$ cat config.mk
export PLATFORM = asap7
export DESIGN_NAME = mul_div_arbiter
export DESIGN_NICKNAME = d
export VERILOG_FILES = /design/src/rtl/mul_div_arbiter.sv
export SDC_FILE = /design/constraint.sdc
export NUM_CORES = 1
export LEC_CHECK = 0
export BUFFER_PORTS_ARGS = -buffer_cell BUFx2_ASAP7_75t_R
export CORE_MARGIN = 1
export CORE_UTILIZATION = 46
export CORNER = TC
export CTS_CLUSTER_SIZE = 30
export DETAILED_ROUTE_END_ITERATION = 12
export PLACE_DENSITY = 0.89
export SLEW_MARGIN = 25
export SYNTH_ARGS = -nofsm -noshare
export SYNTH_HDL_FRONTEND = slang
export SYNTH_SLANG_ARGS = --single-unit
$ cat constraint.sdc
# times in ps, capacitances in fF
create_clock -name clk -period 660 [get_ports clk]
set_input_delay 0 -clock clk [delete_from_list [all_inputs] [get_ports clk]]
set_output_delay 0 -clock clk [all_outputs]
set_load 0.5 [all_outputs]
$ cat src/rtl/mul_div_arbiter.sv
// mul_div_arbiter: round-robin sequencer sharing one mul_div unit between
// N_REQ requesters. One operation in flight at a time; the unit's result and
// flags are captured after LATENCY cycles and returned to the owner.
module mul_div_arbiter #(
  parameter int N_REQ   = 2,
  parameter int W       = 32,
  parameter int LATENCY = 2
) (
  input  logic               clk,
  input  logic               arst,
  input  logic [N_REQ-1:0]   req_valid,
  output logic [N_REQ-1:0]   req_ready,
  input  logic [N_REQ*W-1:0] req_a,
  input  logic [N_REQ*W-1:0] req_b,
  input  logic [N_REQ-1:0]   req_sel,
  output logic [N_REQ-1:0]   rsp_valid,
  input  logic [N_REQ-1:0]   rsp_ready,
  output logic [W-1:0]       rsp_r,
  output logic [4:0]         rsp_flags,
  output logic [W-1:0]       md_a,
  output logic [W-1:0]       md_b,
  output logic               md_sel,
  output logic               md_en,
  input  logic [W-1:0]       md_r,
  input  logic               md_io,
  input  logic               md_dz,
  input  logic               md_of,
  input  logic               md_uf,
  input  logic               md_i,
  output logic               busy
);

  localparam int IW = $clog2(N_REQ);
  localparam int CW = (LATENCY > 1) ? $clog2(LATENCY) : 1;
  localparam logic [CW-1:0]    CNT_LOAD = CW'(LATENCY - 1);
  localparam logic [IW-1:0]    LAST_IDX = IW'(N_REQ - 1);
  localparam logic [N_REQ-1:0] ONE_HOT0 = {{(N_REQ-1){1'b0}}, 1'b1};

  typedef enum logic [1:0] {
    S_IDLE  = 2'd0,
    S_ISSUE = 2'd1,
    S_WAIT  = 2'd2,
    S_RESP  = 2'd3
  } state_t;

  state_t           r_state;
  state_t           w_state_nxt;
  logic [IW-1:0]    r_rr_ptr;
  logic [IW-1:0]    r_owner;
  logic [CW-1:0]    r_cnt;
  logic [W-1:0]     r_md_a;
  logic [W-1:0]     r_md_b;
  logic             r_md_sel;
  logic             r_md_en;
  logic             r_busy;
  logic [N_REQ-1:0] r_rsp_valid;
  logic [W-1:0]     r_rsp_r;
  logic [4:0]       r_rsp_flags;

  logic [IW-1:0]    w_win;
  logic [IW-1:0]    w_idx;
  logic             w_found;
  int               w_sum;
  logic             w_accept;
  logic             w_capture;
  logic             w_rsp_done;
  logic [N_REQ-1:0] w_req_ready;

  // Round-robin search: first valid requester from r_rr_ptr upward, wrapping.
  always_comb begin
    w_found = 1'b0;
    w_win   = '0;
    w_idx   = '0;
    w_sum   = 0;
    for (int k = 0; k < N_REQ; k++) begin
      w_sum = int'(r_rr_ptr) + k;
      if (w_sum >= N_REQ) begin
        w_sum = w_sum - N_REQ;
      end else begin
        w_sum = w_sum;
      end
      w_idx = IW'(w_sum);
      if (!w_found && req_valid[w_idx]) begin
        w_found = 1'b1;
        w_win   = w_idx;
      end else begin
        w_found = w_found;
      end
    end
  end

  // Next-state logic and per-state strobes; the grant is combinational in IDLE.
  always_comb begin
    w_state_nxt = r_state;
    w_accept    = 1'b0;
    w_capture   = 1'b0;
    w_rsp_done  = 1'b0;
    w_req_ready = '0;
    case (r_state)
      S_IDLE: begin
        if (w_found) begin
          w_accept    = 1'b1;
          w_req_ready = ONE_HOT0 << w_win;
          w_state_nxt = S_ISSUE;
        end else begin
          w_state_nxt = S_IDLE;
        end
      end
      S_ISSUE: begin
        w_state_nxt = S_WAIT;
      end
      S_WAIT: begin
        if (r_cnt == '0) begin
          w_capture   = 1'b1;
          w_state_nxt = S_RESP;
        end else begin
          w_state_nxt = S_WAIT;
        end
      end
      S_RESP: begin
        // Only the owner's ready bit can complete the response.
        if (rsp_ready[r_owner]) begin
          w_rsp_done  = 1'b1;
          w_state_nxt = S_IDLE;
        end else begin
          w_state_nxt = S_RESP;
        end
      end
      default: begin
        w_state_nxt = S_IDLE;
      end
    endcase
  end

  // State register.
  always_ff @(posedge clk) begin
    if (arst) begin
      r_state <= S_IDLE;
    end else begin
      r_state <= w_state_nxt;
    end
  end

  // Operand latch, latency counter, result capture, pointer and output flops.
  always_ff @(posedge clk) begin
    if (arst) begin
      r_rr_ptr    <= '0;
      r_owner     <= '0;
      r_cnt       <= '0;
      r_md_a      <= '0;
      r_md_b      <= '0;
      r_md_sel    <= 1'b0;
      r_md_en     <= 1'b0;
      r_busy      <= 1'b0;
      r_rsp_valid <= '0;
      r_rsp_r     <= '0;
      r_rsp_flags <= 5'b00000;
    end else begin
      // Operands only change on an accept, so the unit sees stable inputs.
      if (w_accept) begin
        r_md_a   <= req_a[w_win*W +: W];
        r_md_b   <= req_b[w_win*W +: W];
        r_md_sel <= req_sel[w_win];
        r_owner  <= w_win;
      end else begin
        r_md_a   <= r_md_a;
        r_md_b   <= r_md_b;
        r_md_sel <= r_md_sel;
        r_owner  <= r_owner;
      end

      if (r_state == S_ISSUE) begin
        r_cnt <= CNT_LOAD;
      end else if ((r_state == S_WAIT) && (r_cnt != '0)) begin
        r_cnt <= r_cnt - CW'(1);
      end else begin
        r_cnt <= r_cnt;
      end

      if (w_capture) begin
        r_rsp_r     <= md_r;
        r_rsp_flags <= {md_io, md_dz, md_of, md_uf, md_i};
      end else begin
        r_rsp_r     <= r_rsp_r;
        r_rsp_flags <= r_rsp_flags;
      end

      // Priority moves to the index after the owner once it is served.
      if (w_rsp_done) begin
        r_rr_ptr <= (r_owner == LAST_IDX) ? '0 : (r_owner + IW'(1));
      end else begin
        r_rr_ptr <= r_rr_ptr;
      end

      r_md_en     <= (w_state_nxt == S_ISSUE);
      r_busy      <= (w_state_nxt != S_IDLE);
      r_rsp_valid <= (w_state_nxt == S_RESP) ? (ONE_HOT0 << r_owner) : '0;
    end
  end

  assign req_ready = w_req_ready;
  assign rsp_valid = r_rsp_valid;
  assign rsp_r     = r_rsp_r;
  assign rsp_flags = r_rsp_flags;
  assign md_a      = r_md_a;
  assign md_b      = r_md_b;
  assign md_sel    = r_md_sel;
  assign md_en     = r_md_en;
  assign busy      = r_busy;

endmodule

### After elaboration in Yosys (flattened, before gate mapping)

Index checks and enable logic that the tools add are counted.
W data, S select, Z words.

| word-level totals | value |
|---|---|
| register bits | 111 |
| input bits | 173 |
| output and inout bits | 108 |
| logic and storage cells | 69 |

| operators by class | value |
|---|---|
| add/subtract/negate cells | 5 |
| magnitude comparators | 6 |
| eq/ne operators | 5 |
| shifts and indexed selects | 4 |
| mux-type cells | 29 |
| bitwise gates (word level) | 1 |
| reductions and logical operators | 7 |

Operators with widths:

| operator | number |
|---|---|
| $shiftx A64 B7 Y32 | 2 |
| $mux W1 | 25 |
| $lt A1 B2 Y1 const B | 4 |
| $pmux W2 S4 | 1 |
| $eq A2 B2 Y1 const B | 3 |
| $mux W2 | 3 |
| $eq A2 B1 Y1 const B | 2 |
| $reduce_bool A2 Y1 | 2 |
| $shl A1 B1 Y2 const A | 2 |
| $sub A1 B1 Y1 const B | 3 |
| $add A1 B1 Y2 const B | 1 |
| $ge A1 B2 Y1 const B | 1 |
| $ge A2 B2 Y1 const B | 1 |
| $logic_and A1 B1 Y1 | 2 |
| $logic_not A2 Y1 | 1 |
| $reduce_or A2 Y1 | 1 |
| $add A1 B1 Y1 const B | 1 |
| $logic_not A1 Y1 | 1 |
| $not A1 Y1 | 1 |

### Depth between registers and ports, before layout

Gate-level depths: netlist of the first run.

| logic depth | value |
|---|---|
| depth after elaboration | 13 |
| mapped depth | 6 |
| depth with buffers taken out | 4 |

### Least setup slack after synthesis of the first run

OpenSTA, ideal clock, no wires.

| timing | value |
|---|---|
| path kind | reg-to-reg |
| from | reg r_state[0] |
| to | reg r_md_a[0] (netlist: md_a[0]) |
| setup time | 5.3 ps |
| arrival time | 244.3 ps |
| data required time | 654.7 ps |
| path slack | 410.4 ps |
| cell stages (with the launch flop) | 7 |
| buffers on the path | 2 |
| period minus slack after synthesis | 249.6 ps |
| cell sequence | DFFHQNx1 -> AND2x4 -> OA211x2 -> BUFx12f -> BUFx12f -> AO222x2 -> AND2x4 |

| between the ends | value |
|---|---|
| word-level cells in the longest chain between the ends | 2 |

RTL lines:

| item | line | text |
|---|---|---|
| start: declaration | 46 | `state_t r_state;` |
| start signal: assignment | 140 | `r_state <= w_state_nxt;` |
| $logic_not A2 Y1 | 99 | `case (r_state)` |
| $mux W1 | 99 |  |
| end signal: assignment | 161 | `r_md_a <= req_a[w_win*W +: W];` |
| end signal: assignment | 166 | `r_md_a <= r_md_a;` |
| end: declaration | 51 | `logic [W-1:0] r_md_a;` |

Every way passes these cells.
A chain may end at the register's enable or synchronous reset.

### Worst setup path in the final report of the first run

| timing | value |
|---|---|
| from | reg r_state[0] |
| to | reg r_state[0] |

| between the ends | value |
|---|---|
| word-level cells in the longest chain between the ends | 2 |
| elaborated cells between the ends (all ways) | 5 |
| those cells by class | eq/ne: 3; mux: 1; reduce/logical: 1 |

RTL lines:

| item | line |
|---|---|
| $eq A2 B2 Y1 (tied with other cells) | 99 |
| $pmux W2 S4 * | 99 |

Every way passes the cells marked *; elsewhere a longest branch is shown, timed or not.

==> results summary, run 1 <==
The flow ran to the end, but the final reports show violations. The checks that failed: hold timing. The post-detailed-route via-to-cell ratio came out at 6.75. By area, the combinational part of the netlist is dominated by compound AO/OA/AOI/OAI gates. The ratio of total power to cell area is 5130 mW/mm². The clock tree from TritonCTS is built. The xor and xnor fraction of the mapped netlist area is 0.

The floorplan die height came out at 14.5 µm. The number of nets with antenna violations after detailed routing is 0. The number of I/O port buffers came out at between 200 and 300. The area of the core region is between 150 and 200 µm².

The TritonCTS buffer count came out at 9. Across the VDD grid, the largest voltage drop is 1.59 mV. For this run, the number of Yosys warnings is 1. The number of nets in the synthesized netlist is between 600 and 700. The post-cts repair resize count is 0.

The number of different library cells in the post-synthesis netlist came out at 17. Along the worst path, the maximum fanout reaches 40. CTS placed an instance of BUFx4 at the clock tree root. The total overflow left after global routing is 0. The number of register bits inferred by synthesis is approximately 110. The first-pass GRT wire length is 3.25 mm. The clock input transition at the sequential cells of the worst setup and hold paths is 35 ps. The effective utilization at floorplan is 0.473. The number of antenna cells inserted is 0. The final clock period utilization by the worst path came out at 0.571. The number of setup buffers added after CTS is 0. The global router's overall resource usage is 0.121. Dividing the detail-routed wire length by the instance count gives 2.30 µm. The worst setup path is captured at a register.

The worst hold slack after final layout came out at -20.0 ps. The fraction of final layout cells with drive strength greater than 1 came out at 0.757. The most common cell after layout, fill and taps aside is BUFx2. No sink is reached through more buffers than the 2 on the longest clock path.

Of the total synthesized cell area, the portion taken by full adders, half adders and majority gates is 0.00184. The number of H-tree levels came out at 3. For this run, design rule violations remaining after detail routing come to 0. Entering global routing, the biggest net connects 68 pins. The fmax came out at 2650 MHz.

The final-report setup violation count is 0. The number of nets in the layout came out at 1307. The synthesized area per cell came out at approximately 0.14 µm². Ranked by total cell area, the synthesized netlist is headed by DFFHQNx1 (45%), AO222x2 (16%), AND2x4 (8.4%). Routability-driven placement finished with a final weighted congestion of 0.559.

The compound-gate portion of the synthesized area is 0.284. The number of ports placed on the die boundary is 281. The cell area after synthesis came out at 71.4 µm². From synthesis to final layout, the design area changed by 69.7%. The sequential element share of the synthesized area came out at 0.453. The slew at the pin closest to its max-slew limit is 185 ps.

The number of violations reported at the end of detailed-routing iteration 0 came out at about 220. The tool flagged a number of max-cap violations equal to 0. The max-slew violation count is 0. The startpoint-to-endpoint class of the critical path is reg2reg.

The total die area is roughly 210 µm². STA classifies the critical path startpoint as a register. The cell type with the highest aggregate area in the netlist is DFFHQNx1. The post-cts hold buffer count is around 170.

Counting every instance in the synthesized netlist gives 500. In the layout the commonest cells are BUFx2 (659), INVx1 (112), DFFHQNx1 (111), AO222x2 (65). Of the post-synthesis cell area, the dominant cell type holds 0.453.

Once placement finished, the instance area stood at 90.3 µm². The initialized floorplan defines 45 standard-cell rows. Setup repair after global routing left no endpoint under its margin. In this run the horizontal extent of the chip is 14.5 µm. The worst endpoint required time came out at 722 ps. After routing the design area is between 100 and 150 µm². The total negative slack came out at 0 ps. Of the total synthesized cell area, the portion taken by AND, OR, NAND and NOR gates is 0.129. The half-perimeter wire length after placement is 1.32 mm. The final worst clock skew is roughly 6 ps. The leakage dissipation is 118 nW. The routed design has 2.82 mm of wire.

The post-route minimum period came out at 377 ps. The clock network latency to the later pin of the worst-skew pair is 69 ps. The tightest min-delay check is of the in2reg type. The via count of the first global-routing pass is 6435. The number of vias after detailed routing came out at approximately 8300. The first-pass iteration count of the detailed router is 4. The number of endpoints with negative hold slack in the final report was 1. The max-slew headroom at the worst pin is 0.421. The tree built by TritonCTS fans out to 111 sinks. The arrival time of data at the critical path endpoint came out at 439 ps.
-- layout make-up --
type	count	area, µm²
timing repair buffer	668	49.6
sequential	111	32.4
multi-input combinational	231	29.6
fill	523	29.6
inverter	113	4.97
tap	90	2.62
clock buffer	10	1.12
clock inverter	5	0.889
-- flip-flops by register name, summed over array words and instances, names as in the netlist --
| signal | flops |
|---|---|
| md_a | 32 |
| md_b | 32 |
| rsp_r | 32 |
| rsp_flags | 5 |
| r_state | 2 |
| rsp_valid | 2 |
| busy | 1 |
| md_en | 1 |
| md_sel | 1 |
| r_cnt | 1 |
| r_owner | 1 |
| r_rr_ptr | 1 |
-- final timing paths --
kind	from	endpoint	slack, ps	cells after the start
min	req_a[62]	md_a[30]	-20	3
max reg2reg	r_state[0]	r_state[0]	283	7
max	r_state[0]	r_state[0]	283	7
min reg2reg	r_cnt	r_cnt	73	2
-- metal layers --
metal	share of wire	track usage	vias to the layer above	wire length, µm
M3	0.49	0.240	904	1380
M5	0.066	0.0542	4	186
M2	0.29	0.243	4181	826
M1	-	-	3002	-
M6	0	0	2	0
M7	0	0	-	0
M4	0.15	0.0585	192	424
-- per-stage QoR --
step	worst slack (ps)	instances	hold slack (ps)	power (mW)	util
after floorplan	410	500	19.4	0.394	-
after global placement	272	828	29.3	0.434	0.598
after detailed placement	270	828	29.6	0.435	0.598
after CTS	255	1014	-28.9	0.559	0.694
after global routing	276	1228	-25.6	0.635	0.804
final	283	1228	-20.0	0.622	0.804
-- where the power goes --
part | internal [mW] | total (mW) | switching, mW
registers | 0.238 | 0.247 | 0.00946
clock network | 0.0358 | 0.106 | 0.0704
logic | 0.161 | 0.268 | 0.107
total | 0.435 | 0.622 | 0.187
-- logic make-up after synthesis --
| kind of cell | count (synthesis) |
|---|---|
| buffers and inverters | 158 |
| AO/OA/AOI/OAI | 152 |
| flip-flops | 111 |
| AND/OR/NAND/NOR | 78 |
| adder cells (fa/ha/maj) | 1 |
-- synthesized netlist by cell type --
master and number:
AND2x2 29, AND2x4 41, AO21x1 42, AO222x2 65, AOI21x1 2, BUFx12f 5
BUFx2 34, BUFx3 2, BUFx4f 2, BUFx6f 2, DFFHQNx1 111, INVx1 113
MAJx2 1, NAND2x1 1, NOR2x1 7, OA211x2 42, OAI21x1 1
-- critical path, cell delays in order (launching register included) --
cell	delay [ps]
DFFHQNx1	76
AND2x2	80
NAND2x1	64
BUFx6f	40
BUFx6f	26
OA211x2	39
NOR2x1	10
BUFx2	18
Note: power is estimated with default switching activity, not from simulation.
==> inputs of run 2 (changes only) <==
- CORE_UTILIZATION: 46 -> 43
- PLACE_DENSITY: 0.89 -> 0.87
- clock period: 660 -> 330 ps (I/O delays scaled with it)
==> run 2 against run 1 <==
  * The flow now finishes without violations
  * Global-route usage shrank 0.54 points
  * Sequential power increased by 100%
  * Final cell count rose by 0.73%
  * Clock-buffer cell count rose by 3
  * Sequential share of layout area decreased by 0.077 points
  * Non-clock buffer count up 4
  * Critical path depth unchanged
  * Power rose by 110%
  * Core utilization decreased by 5.8 points
  * Final area grew 0.29%
  * Clock skew down 1.6 ps
  * Largest cell class unchanged
==> results summary, run 2 (synthesis results as in run 1) <==
The most common cell after layout, fill and taps aside is BUFx2. The arrival time of data at the critical path endpoint is 382 ps (-57 ps). The post-detailed-route via-to-cell ratio came out at 6.70 (-0.72%). The number of design rule violations left after detail routing came out at 0 (unchanged). The largest buffer count on any clock path came to 2 (unchanged). The effective utilization at floorplan is 0.438 (-0.0354). The max-slew violation count was 0 (unchanged). The worst min-delay path startpoint is req_b[2]. The slew at the pin closest to its max-slew limit is 213 ps (+27.5 ps).

The relative area change from synthesis to final layout came out at 70.2%. The number of H-tree levels is 3 (unchanged). The post-route minimum period came out at 316 ps (-60.8 ps). The fmax is 3160 MHz (+19%). The most frequent cell on the critical path is BUFx2.

The area of the core region came out at 163 µm² (+8.1%). The relative contribution of combinational cells to total power is 0.405 (-0.027). The number of clock sinks was 111 (unchanged). The buffer count from post-CTS setup fixing is 0 (unchanged). The detail-routed net length per standard cell came out at 2.25 µm (-2.3%). The final wirelength came to 2.78 mm (-1.6%).

The tree is rooted in a BUFx4. The type of the most critical hold path is in2reg. The number of inserted filler cells in the final layout is 614 (+17%). The half-perimeter wire length after placement was 1.39 mm (+5.4%).

The TritonCTS buffer count came out at 9 (unchanged). The library cell contributing the largest single delay on the critical path is DFFHQNx1. The aggregate global routing overflow is 0 (unchanged).

The post-cts hold buffer count is 174 (+1.8%). The top fanout value on the critical path is 29 (-28%). The leakage dissipation was 119 nW (+0.41%). The clock input transition at the sequential cells of the worst setup and hold paths is 37 ps (about the same). The number of I/O port buffers is 280 (unchanged). The final worst clock skew came out at 4.54 ps (-1.63 ps). The total negative slack is 0 ps (unchanged).

The sink of the worst hold path is md_b[2]. The switching power total came to 0.372 mW (+99%). The worst supply voltage drop on vdd was 4.42 mV (+180%). The number of nets with antenna violations after detailed routing is 0 (unchanged). The post-cts repair resize count was 0 (unchanged).

The first-pass GRT wire length is 3.31 mm (+1.8%). The final-report setup violation count is 0 (unchanged). The number of max-cap violations came out at 0 (unchanged).

The launch point of the worst reg-to-reg path is r_state[0]. The register-to-register path setup slack is 14 ps (-269 ps). The post-layout instance area came out at 122 µm² (+0.29%). The global placement routability congestion is 0.569 (+1.8%).

The post-layout utilization of the core came out at 0.746 (-0.0579). The endpoint of the most critical register-to-register path is md_a[14]. The standard cell area after detailed placement is 91.4 µm² (+1.3%).

The signal on the critical path passes through AND2x4, OA211x2, BUFx6f, AO222x2, BUFx2, AND2x2, BUFx2. The clock network latency to the later pin of the worst-skew pair is 67 ps (-2 ps). The worst setup path is captured at a register. The number of antenna cells inserted came out at 0 (unchanged).

The global router's overall resource usage came out at 0.116 (-0.00539). The fraction of final layout cells with drive strength greater than 1 came out at 0.759 (+0.00106). Setup repair after global routing left no endpoint under its margin.

The run finished with clean final reports. The first-pass iteration count of the detailed router is 4 (unchanged). The number of violations reported at the end of detailed-routing iteration 0 is 254 (+18%). The switching share of power is 0.284 (-0.0164). The number of vias after detailed routing came out at 8286 (+0.012%). The via count of the first global-routing pass came to 6532 (+1.5%).

The type of origin of the critical path is a register. The worst hold path stage count came out at 5 (+2). The cell-internal power was 0.936 mW (+120%). The pin count of the biggest net entering global routing came out at 105 (+54%). The number of endpoints with negative hold slack in the final report came out at 0 (-1).

The ratio of total power to cell area came to 10800 mW/mm² (+110%). The die width is 14.9 µm (+3.0%). The power consumption came out at 1.31 mW (+110%). The number of ports placed on the die boundary was 281 (unchanged). The number of placement rows is 47 (+4.4%).

The floorplan die height is 14.9 µm (+3.0%). The startpoint-to-endpoint class of the critical path is reg2reg. The relative contribution of the clock network to total power came out at 0.217 (+0.046). The max-slew headroom at the worst pin was 0.335 (-0.0860). TritonCTS built the clock tree.

In the layout the commonest cells are BUFx2 (660), INVx1 (112), DFFHQNx1 (111), AO222x2 (65). The total die area was 222 µm² (+6.0%). The peak per-stage delay on the critical path came to 74 ps (-7 ps).

The number of cell instances on the worst register-to-register path is 7 (unchanged). The worst endpoint required time came out at 396 ps (-327 ps). The final clock period utilization by the worst path is 0.957 (+0.387). The number of nets in the layout was 1311 (+0.31%).

The fraction of power consumed by sequential logic is 0.378 (-0.020).
run 2: area by class of cell:
type | instances | area, µm² | area share
timing repair buffer | 672 | 49.4 | 0.406
sequential | 111 | 32.4 | 0.266
multi-input combinational | 231 | 29.6 | 0.244
inverter | 113 | 4.97 | 0.0409
tap | 94 | 2.74 | 0.0225
clock buffer | 13 | 2.20 | 0.0181
clock inverter | 3 | 0.292 | 0.00240
run 2: metrics by stage:
stage	worst slack, ps	std cells	hold WS [ps]
floorplan	80.4	500	19.4
global placement	64.6	841	29.8
detailed placement	63.4	841	29.9
CTS	26.2	1031	-30.2
global route	11.9	1237	-0.0846
finish	14.0	1237	4.06
run 2: worst max path at each step:
stage                          start       end
final                     r_state[0]  md_a[14]
after global routing      r_state[0]  md_a[14]
after CTS                 r_state[0]  md_b[10]
after detailed placement  r_state[0]  md_a[14]
after global placement    r_state[0]  md_b[13]
after floorplan           r_state[0]   md_a[0]
run 2: worst max-delay path: cells and delay by family (launching register included):
kind	cells	cell delay, ps
AND/OR/NAND/NOR	2	52
buffers and inverters	3	79
AO/OA/AOI/OAI	2	101
flip-flops	1	74
run 2: layer usage:
| layer | vias to the layer above | global-route usage | routed length (µm) |
|---|---|---|---|
| M5 | 2 | 0.0598 | 187 |
| M3 | 830 | 0.222 | 1360 |
| M7 | - | 0 | 0 |
| M2 | 4262 | 0.235 | 836 |
| M1 | 3011 | - | - |
| M6 | 2 | 0 | 0 |
| M4 | 179 | 0.0539 | 393 |
run 2: power groups by stage:
stage	sequential, mW	combinational (mW)	clock (mW)
floorplan	0.508	0.279	0
global placement	0.509	0.366	0
detailed placement	0.510	0.369	0
CTS	0.492	0.426	0.281
global route	0.496	0.547	0.293
finish	0.495	0.530	0.283
==> inputs of run 3 (changes only) <==
- CORE_UTILIZATION: 43 -> 44
- CTS_BUF_LIST: default -> BUFx2_ASAP7_75t_R BUFx4_ASAP7_75t_R BUFx8_ASAP7_75t_R
- PLACE_DENSITY: 0.87 -> 0.89
==> run 3 against run 2 <==
  * The run now ends with hold timing unresolved
  * Core utilization up 2.1 points
  * Critical path depth is the same
  * Register-to-register slack got worse by 11 ps
  * Setup slack worse by 11 ps
  * Wire length up 1.5%
  * Clock skew is 1.3 ps higher
  * Clock power decreased by 26%
  * Maximum frequency down 3.3%
  * Via count hardly changed
  * Power fell by 5.3%
  * First-iteration DRC count fell by 5.5%
  * Sequential power barely moved
  * Largest cell class unchanged
==> results summary, run 3 (synthesis results as in run 1) <==
The register area is 32.4 µm² (unchanged). The via count of the first global-routing pass came out at 6703 (+2.6%). The max-slew headroom at the worst pin came out at 0.673 (+0.339). The global router's overall resource usage is 0.117 (+0.00127). The ratio of total power to cell area was 10300 mW/mm² (-4.7%).

The post-route minimum period is 327 ps (+10.9 ps). The area of the core region came out at 158 µm² (-3.4%). The clock input transition at the sequential cells of the worst setup and hold paths is 33 ps (-4 ps). The final wirelength is 2.82 mm (+1.5%). The arrival time of data at the critical path endpoint is 395 ps (+13 ps).

The fraction of final layout cells with drive strength greater than 1 was 0.759 (unchanged). The number of design rule violations left after detail routing came to 0 (unchanged). The first-pass GRT wire length came out at 3.20 mm (-3.2%). The number of nets in the layout came to 1311 (unchanged). The total negative slack was 0 ps (unchanged). TritonCTS built the clock tree.

Setup repair after global routing left no endpoint under its margin. The fmax came to 3060 MHz (-3.3%). The pin count of the biggest net entering global routing is 67 (-36%). The type of the most critical hold path is in2reg.

The number of ports placed on the die boundary is 281 (unchanged). The fraction of power consumed by sequential logic came out at 0.400 (+0.022). The number of inserted filler cells in the final layout is 564 (-8.1%). STA classifies the critical path startpoint as a register. The wire length on M2 came out at 797 µm (-4.7%). The checks that failed: hold timing. The first-pass iteration count of the detailed router is 4 (unchanged). The relative contribution of combinational cells to total power is 0.430 (+0.025). The post-cts repair resize count is 0 (unchanged). The switching share of power is 0.306 (+0.0222). The final-report setup violation count came out at 0 (unchanged).

The sum of M4 wire segment lengths after detailed routing was 456 µm (+16%). The largest buffer count on any clock path is 2 (unchanged). The top cell types in the final layout, fill and taps aside, are BUFx2 (661), INVx1 (112), DFFHQNx1 (111), AO222x2 (65). The highest metal layer with signal wires is M5. The worst endpoint required time is 398 ps (+2 ps). The final worst clock skew is 5.87 ps (+1.33 ps). The number of H-tree levels is 3 (unchanged).

The switching power total is 0.379 mW (+2.1%). The cell-internal power came to 0.859 mW (-8.3%). The number of violations reported at the end of detailed-routing iteration 0 is 240 (-5.5%). The library cell used most frequently in the layout, excluding fill and tap cells, is BUFx2. The clock network latency to the later pin of the worst-skew pair was 69 ps (+2 ps). The number of vias after detailed routing came to 8279 (-0.084%). The aggregate global routing overflow came out at 0 (unchanged). The half-perimeter wire length after placement came out at 1.38 mm (-0.51%).

The relative area change from synthesis to final layout came out at 69.1%. The TritonCTS buffer count is 9 (unchanged). The post-detailed-route via-to-cell ratio is 6.70 (about the same). The floorplan die height came out at 14.7 µm (-0.99%).

The detail-routed net length per standard cell is 2.28 µm (+1.6%). The final clock period utilization by the worst path is 0.990 (+0.0330). The slew at the pin closest to its max-slew limit came out at 104 ps (-108 ps). The top fanout value on the critical path came out at 31 (+6.9%). The critical path is of the reg2reg type. The tree is rooted in a BUFx4. The total die area came out at 217 µm² (-2.0%). The number of antenna cells inserted came out at 0 (unchanged). The area of combinational cells with multiple inputs is 29.6 µm² (unchanged). The worst hold slack after final layout is -12.3 ps (-16.3 ps). The relative contribution of the clock network to total power is 0.170 (-0.047). The number of clock sinks is 111 (unchanged). The effective utilization at floorplan came out at 0.453 (+0.0152). The number of endpoints with negative hold slack in the final report came out at 1 (+1).

The worst supply voltage drop on vdd came out at 3.97 mV (-10%). The max-slew violation count is 0 (unchanged). The placement-stage worst setup slack came out at 56.7 ps (-6.66 ps). The number of I/O port buffers was 280 (unchanged). The die width is 14.7 µm (-0.99%). The worst setup path is captured at a register.

The global placement routability congestion came out at 0.566 (-0.46%). The M3 wirelength from detailed routing is 1.38 mm (+1.1%). The leakage dissipation is 117 nW (-1.1%). The run finished, with violations left. The number of max-cap violations was 0 (unchanged). The buffer count from post-CTS setup fixing came out at 0 (unchanged). The worst setup margin is 3.14 ps (-10.9 ps). The number of nets with antenna violations after detailed routing came out at 0 (unchanged). The post-cts hold buffer count is 173 (-0.57%). The number of placement rows came out at 46 (-2.1%).
==> run 3: per-stage QoR <==
step	cell area, µm²	utilization	hold slack (ps)	total power, mW	std cells
2_1_floorplan	71.4	-	19.4	0.788	500
3_3_place_gp	91.4	0.580	30.1	0.875	838
3_5_place_dp	91.4	0.580	32.0	0.878	838
4_1_cts	106	0.670	-30.5	1.12	1027
5_1_grt	121	0.767	-17.7	1.27	1235
6_report	121	0.767	-12.3	1.24	1235
==> run 3: worst paths after layout <==
kind | from | to | slack, ps | cells past startpoint
hold / removal | rsp_ready[0] | r_rr_ptr | -12 | 4
hold reg to reg | r_cnt | r_cnt | 73 | 2
setup reg to reg | r_state[0] | md_a[22] | 3 | 7
setup / recovery | r_state[0] | md_a[22] | 3 | 7
==> run 3: cell type report <==
| type | count | area share |
|---|---|---|
| Clock inverter | 7 | 0.00555 |
| Timing Repair Buffer | 672 | 0.410 |
| Sequential cell | 111 | 0.268 |
| Clock buffer | 9 | 0.00760 |
| Multi-Input combinational cell | 231 | 0.245 |
| Inverter | 113 | 0.0412 |
| Tap cell | 92 | 0.0222 |
==> run 3: per-layer routing <==
| metal | track usage | vias up |
|---|---|---|
| M1 | - | 3011 |
| M2 | 0.234 | 4197 |
| M3 | 0.232 | 887 |
| M4 | 0.0548 | 184 |
| M5 | 0.0548 | 0 |
| M6 | 0 | 0 |
| M7 | 0 | - |
==> run 3: critical path, stage by stage (launching register included) <==
cell and delay, ps:
DFFHQNx1 74, AND2x4 33, OA211x2 59, BUFx6f 44, AO222x2 48, BUFx2 20
AND2x2 18, BUFx2 19
==> run 3: power groups by stage <==
stage / Sequential, mW / Combinational [mW] / Clock [mW]
after floorplan: 0.508 / 0.279 / 0
after global placement: 0.509 / 0.366 / 0
after detailed placement: 0.510 / 0.368 / 0
after CTS: 0.492 / 0.425 / 0.207
after global routing: 0.497 / 0.549 / 0.220
final: 0.495 / 0.533 / 0.210
